### src/rtl/iiitb_usr_pkg.sv
// Shared encodings for the shift-register command sequencer.
// Latency: n/a (constants and types only).
// Backpressure: n/a.
//
// Contents: select encodings, sequencer FSM state type, command FIFO depth.
package iiitb_usr_pkg;

    localparam logic [1:0] SEL_LEFT  = 2'b00;
    localparam logic [1:0] SEL_RIGHT = 2'b01;
    localparam logic [1:0] SEL_LOAD  = 2'b10;
    localparam logic [1:0] SEL_HOLD  = 2'b11;

    localparam int FIFO_DEPTH = 4;

    typedef enum logic [1:0] {
        IDLE = 2'd0,
        RUN  = 2'd1,
        DONE = 2'd2
    } state_t;

endpackage

### src/rtl/iiitb_usr_cmd_fifo.sv
// Small command FIFO holding {op, count, data} words ahead of the sequencer FSM.
// Latency: a word written at edge N is visible on o_dat (o_empty=0) right after edge N.
// Backpressure: writes while full and reads while empty are ignored; o_full is registered state.
//
// Ports: clock, clear (async active-high), i_wr/i_dat write side,
//        i_rd/o_dat read side (show-ahead), o_full, o_empty.
module iiitb_usr_cmd_fifo
    import iiitb_usr_pkg::*;
#(
    parameter int DW    = 14,
    parameter int DEPTH = FIFO_DEPTH
) (
    input  logic          clock,
    input  logic          clear,
    input  logic          i_wr,
    input  logic [DW-1:0] i_dat,
    input  logic          i_rd,
    output logic [DW-1:0] o_dat,
    output logic          o_full,
    output logic          o_empty
);

    localparam int AW = $clog2(DEPTH);

    logic [DW-1:0] r_mem [DEPTH];
    logic [AW-1:0] r_wr_ptr;
    logic [AW-1:0] r_rd_ptr;
    logic [AW:0]   r_count;
    logic          w_wr;
    logic          w_rd;

    assign o_full  = (r_count == (AW+1)'(DEPTH));
    assign o_empty = (r_count == '0);
    assign w_wr    = i_wr && !o_full;
    assign w_rd    = i_rd && !o_empty;
    assign o_dat   = r_mem[r_rd_ptr];

    always_ff @(posedge clock or posedge clear) begin
        if (clear) begin
            r_wr_ptr <= '0;
            r_rd_ptr <= '0;
            r_count  <= '0;
        end else begin
            if (w_wr) r_wr_ptr <= r_wr_ptr + AW'(1);
            if (w_rd) r_rd_ptr <= r_rd_ptr + AW'(1);
            case ({w_wr, w_rd})
                2'b10:   r_count <= r_count + (AW+1)'(1);
                2'b01:   r_count <= r_count - (AW+1)'(1);
                default: r_count <= r_count;
            endcase
        end
    end

    // Storage needs no reset: emptiness is tracked by the pointers/count.
    always_ff @(posedge clock) begin
        if (w_wr) r_mem[r_wr_ptr] <= i_dat;
    end

endmodule

### src/rtl/iiitb_usr_seq.sv
// Command sequencer driving a universal shift register's select/data_in for N cycles per command.
// Latency: RUN starts on the transfer edge (one edge later through the FIFO); done pulses after the last RUN cycle.
// Backpressure: cmd_ready only in IDLE, or !full when IIITB_USR_SEQ_FIFO_EN is defined.
//
// Ports: clock, clear (async active-high), cmd_valid/cmd_ready/cmd_op/cmd_count/cmd_data command
//        input; select/data_in registered shift-register drive; busy, done status.
// Build option: IIITB_USR_SEQ_FIFO_EN adds a 4-entry command FIFO in front of the FSM.
module iiitb_usr_seq
    import iiitb_usr_pkg::*;
#(
    parameter int MSB   = 8,
    parameter int CNT_W = 4
) (
    input  logic             clock,
    input  logic             clear,
    input  logic             cmd_valid,
    output logic             cmd_ready,
    input  logic [1:0]       cmd_op,
    input  logic [CNT_W-1:0] cmd_count,
    input  logic [MSB-1:0]   cmd_data,
    output logic [1:0]       select,
    output logic [MSB-1:0]   data_in,
    output logic             busy,
    output logic             done
);

    state_t             r_state;
    logic [1:0]         r_select;
    logic [MSB-1:0]     r_data;
    logic               r_busy;
    logic               r_done;
    logic [CNT_W-1:0]   r_cnt;

    logic               w_start;
    logic [1:0]         w_op;
    logic [CNT_W-1:0]   w_cnt;
    logic [MSB-1:0]     w_dat;

    // Load always runs once; a zero count on other ops still runs once.
    function automatic logic [CNT_W-1:0] eff_count(input logic [1:0] op, input logic [CNT_W-1:0] cnt);
        if (op == SEL_LOAD || cnt == '0) return CNT_W'(1);
        return cnt;
    endfunction

`ifdef IIITB_USR_SEQ_FIFO_EN
    localparam int EW = 2 + CNT_W + MSB;

    logic [EW-1:0] w_fifo_dat;
    logic          w_full;
    logic          w_empty;

    // Ready comes from the registered full flag, so a write into a full FIFO
    // is refused even if a pop happens on the same edge.
    assign cmd_ready = !w_full && !clear;
    assign w_start   = !w_empty && (r_state == IDLE || r_state == DONE);
    assign {w_op, w_cnt, w_dat} = w_fifo_dat;

    iiitb_usr_cmd_fifo #(
        .DW    (EW),
        .DEPTH (FIFO_DEPTH)
    ) u_cmd_fifo (
        .clock   (clock),
        .clear   (clear),
        .i_wr    (cmd_valid && cmd_ready),
        .i_dat   ({cmd_op, cmd_count, cmd_data}),
        .i_rd    (w_start),
        .o_dat   (w_fifo_dat),
        .o_full  (w_full),
        .o_empty (w_empty)
    );
`else
    assign cmd_ready = (r_state == IDLE) && !clear;
    assign w_start   = cmd_valid && cmd_ready;
    assign w_op      = cmd_op;
    assign w_cnt     = cmd_count;
    assign w_dat     = cmd_data;
`endif

    always_ff @(posedge clock or posedge clear) begin
        if (clear) begin
            r_state  <= IDLE;
            r_select <= SEL_HOLD;
            r_data   <= '0;
            r_busy   <= 1'b0;
            r_done   <= 1'b0;
            r_cnt    <= '0;
        end else begin
            r_done <= 1'b0;
            case (r_state)
                // Without the FIFO w_start can only be true in IDLE, so DONE
                // always falls back to IDLE in that build.
                IDLE, DONE: begin
                    if (w_start) begin
                        r_state  <= RUN;
                        r_select <= w_op;
                        r_data   <= w_dat;
                        r_busy   <= 1'b1;
                        r_cnt    <= eff_count(w_op, w_cnt);
                    end else begin
                        r_state  <= IDLE;
                    end
                end
                RUN: begin
                    r_cnt <= r_cnt - CNT_W'(1);
                    if (r_cnt == CNT_W'(1)) begin
                        r_state  <= DONE;
                        r_select <= SEL_HOLD;
                        r_busy   <= 1'b0;
                        r_done   <= 1'b1;
                    end
                end
                default: begin
                    r_state  <= IDLE;
                    r_select <= SEL_HOLD;
                    r_busy   <= 1'b0;
                end
            endcase
        end
    end

    assign select  = r_select;
    assign data_in = r_data;
    assign busy    = r_busy;
    assign done    = r_done;

endmodule
### config.mk
export PLATFORM = ihp-sg13g2
export DESIGN_NAME = iiitb_usr_seq
export DESIGN_NICKNAME = d
export VERILOG_FILES = /design/src/rtl/iiitb_usr_pkg.sv /design/src/rtl/iiitb_usr_cmd_fifo.sv /design/src/rtl/iiitb_usr_seq.sv
export SDC_FILE = /design/constraint.sdc
export NUM_CORES = 1
export LEC_CHECK = 0
export BUFFER_PORTS_ARGS = -buffer_cell sg13g2_buf_1
export CORE_AREA = 20 20 83 86
export CTS_BUF_LIST = sg13g2_buf_4
export CTS_CLUSTER_DIAMETER = 40
export CTS_CLUSTER_SIZE = 7
export DETAILED_ROUTE_END_ITERATION = 12
export DIE_AREA = 0 0 103 106
export PLACE_DENSITY = 0.74
export SLEW_MARGIN = 25
export SYNTH_ARGS = -nofsm -noshare
export SYNTH_HDL_FRONTEND = slang
export SYNTH_HIERARCHICAL = 1
export SYNTH_SLANG_ARGS = --single-unit
### constraint.sdc
create_clock -name clock -period 1.05 [get_ports clock]
set_input_delay 0.105 -clock clock [delete_from_list [all_inputs] [get_ports clock]]
set_output_delay 0.105 -clock clock [all_outputs]
set_load 0.01 [all_outputs]
==> results_dict.tcl <==
set metrics [dict create \
    track_usage_pct 4.18 \
    synth_area_leaders "dfrbpq_1, mux2_1, o21ai_1" \
    grt_pass1_vias 740 \
    grt_pass1_wl_microns 4720 \
    synth_top_flop_cell "dfrbpq_1" \
    rsz0062_at_grt "no" \
    cts_buffers 5 \
    cts_resized 0 \
    crit_path_cell_trace "nor3_2, and2_1, buf_2, mux2_1" \
    drc 0 \
    post_drt_wl_per_cell_microns 25.5 \
    cts.root.buffer_cell "buf_4" \
    slew_headroom_pct 92.5 \
    ioPinCount 30 \
    rows 16 \
    die_w_microns 103 \
    drtIter0Drc 55 \
    cp_top_family "simple AND/OR/NAND/NOR gates" \
    fin_nets 132 \
    grt_max_degree 9 \
    drive_gt1_share_pct 10.4 \
    drt_pass1_iterations 4 \
    critPathSlowestCell "dfrbpq_1" \
    drv_fanout 0 \
    postCtsHoldBufs 0 \
    start_util_pct 40.1 \
    critPathRequiredTime_ps 1120 \
    leakagePower_nw 129 \
    synth_seq_cells 18 \
    dp.cells 108 \
    cp-start-kind "flip-flop" \
    setup_violations 0 \
    port_buffers 29 \
    hp-class "input port to flip-flop" \
    status "finished, final reports clean" \
    setup_tns_ps 0 \
    clock_path_buffers 2 \
    cts_sinks 18 \
    fin_cells 115 \
    synth_cell_types 22 \
    synthMostInstantiatedCell "dfrbpq_1" \
    synth_area_sq_mm 0.00152 \
    p_per_area_mw_per_mm2 1370 \
    dp_hpwl_microns 2420 \
    critPathMaxFanout 8 \
    cts_tree "built" \
    cts.reportedPaths.clkPinSlew_ps 40 \
    yosysTopAreaCellShare_pct 58.2 \
    routabilityCongestion 0.540 \
    period_share_pct 89.7 \
    cap_violations 0 \
    skew_ps 1.98 \
    ir_drop_uv 4600 \
    yosysSeqAreaShare_pct 58.2 \
    antenna_found_initial 0 \
    hold_violations 0 \
    max_freq_mhz 1060 \
    overflow 0 \
    htreeDepth 2 \
    syn2layout_area_growth_pct 20.5 \
    die_h_microns 106 \
    yosysTopAreaCell "dfrbpq_1" \
    worstSetupEndpointType "flip-flop" \
    synth_nets 92 \
    fillers 226 \
    core_area_sq_mm 0.00377 \
    synthTopCellsByCount "dfrbpq_1, mux2_1, o21ai_1" \
    rrSetupSlack_ps 110 \
    place_ws_ps 110 \
    multiInputGateArea_sq_um 582 \
    die_area_sq_mm 0.0109 \
    routed_wl_microns 2930 \
    synth_cells 75 \
    postRouteAntennaNets 0 \
    crit_type "flip-flop to flip-flop" \
    cp.arrival_ps 1010 \
    avgSynthCellArea_sq_um 20.2 \
    worst-path-buf-inv 1 \
    design_power_total_mw 2.50 \
    slowest_delay_ps 230 \
    nWellTaps 0 \
    area.sequential_sq_um 882 \
    drv_slew 0 \
    diodes 0 \
    setup_ws_ps 108 \
    via_per_inst 5.71 \
    tightest_slew_ps 188 \
    ys.warnings.count 3 \
    period_needed_ps 942 \
    clk_latency_ps 190 \
    cts_setup_buffers 0 \
    num_vias 657 \
]
-- path summary, 6_finish.rpt --
check | depth (start not counted) | startpoint | end
setup / recovery | 4 | r_state[0] | data_in[2]
hold / removal | 2 | cmd_op[0] | select[0]
setup reg to reg | 4 | r_state[0] | data_in[2]
hold reg to reg | 2 | select[0] | select[0]
max in group asynchronous | 3 | clear | data_in[2]
min in group asynchronous | 2 | clear | r_cnt[2]
-- per-stage QoR --
stage | hold WS [ps] | utilization (%) | instance area, sq um
after CTS | 79.7 | 48.4 | 1830
after global routing | 77.1 | 48.4 | 1830
after global placement | 263 | 46.2 | 1740
after floorplan | 186 | - | 1520
after detailed placement | 287 | 46.2 | 1740
final | 85.1 | 48.4 | 1830
-- metal layers --
metal / vias to the layer above / track usage [%] / wire [microns]
Metal2: 293 / 10.3 / 1360
Metal3: 7 / 6.95 / 1550
Metal1: 357 / - / -
Metal4: 0 / 0 / 21
Metal5: - / 0 / 0
-- worst register-to-register path: cells and delay by family, from the launching register on --
family / cells / stage delay (ps)
and+or+nand+nor: 2 / 270
DFF: 1 / 230
muxes: 1 / 180
buffers and inverters: 1 / 140
-- where the power goes --
part	total [mW]	internal, mW	switching [mW]
logic	0.682	0.336	0.346
registers	1.48	1.36	0.128
clock network	0.336	0.180	0.156
total	2.50	1.87	0.630
-- final cells by class --
cell class	instances	area share, %
clock buffers	5	3.98
clock inverters	2	0.596
inverters	5	1.49
multi-input cells	51	31.9
flip-flops and latches	18	48.3
repair buffers	34	13.7
-- state kept, by name, indices dropped and copies added, names as in the netlist --
| signal | count |
|---|---|
| r_state | 2 |
| r_cnt | 4 |
| busy | 1 |
| data_in | 8 |
| done | 1 |
| select | 2 |
-- kinds of logic (layout without fill, tap and decap cells) --
logic type / after synthesis / count (layout) / synth area share [%]
mux: 10 / 10 / 12.0
flops: 18 / 18 / 58.2
compound gates: 15 / 15 / 10.1
buf+inv: 6 / 46 / 3.35
simple gates: 26 / 26 / 16.4
-- cells in the final DEF (no fill, tap or decap), drive strengths merged, types with 2 or more instances in the layout --
cell / count
nor2: 5
and2: 2
nor2b: 3
nor3: 4
buf: 39
mux2: 10
o21ai: 7
dfrbpq: 18
nand2: 6
nand2b: 3
a21oi: 4
a221oi: 2
inv: 7
(Power assumes the default switching activity.)
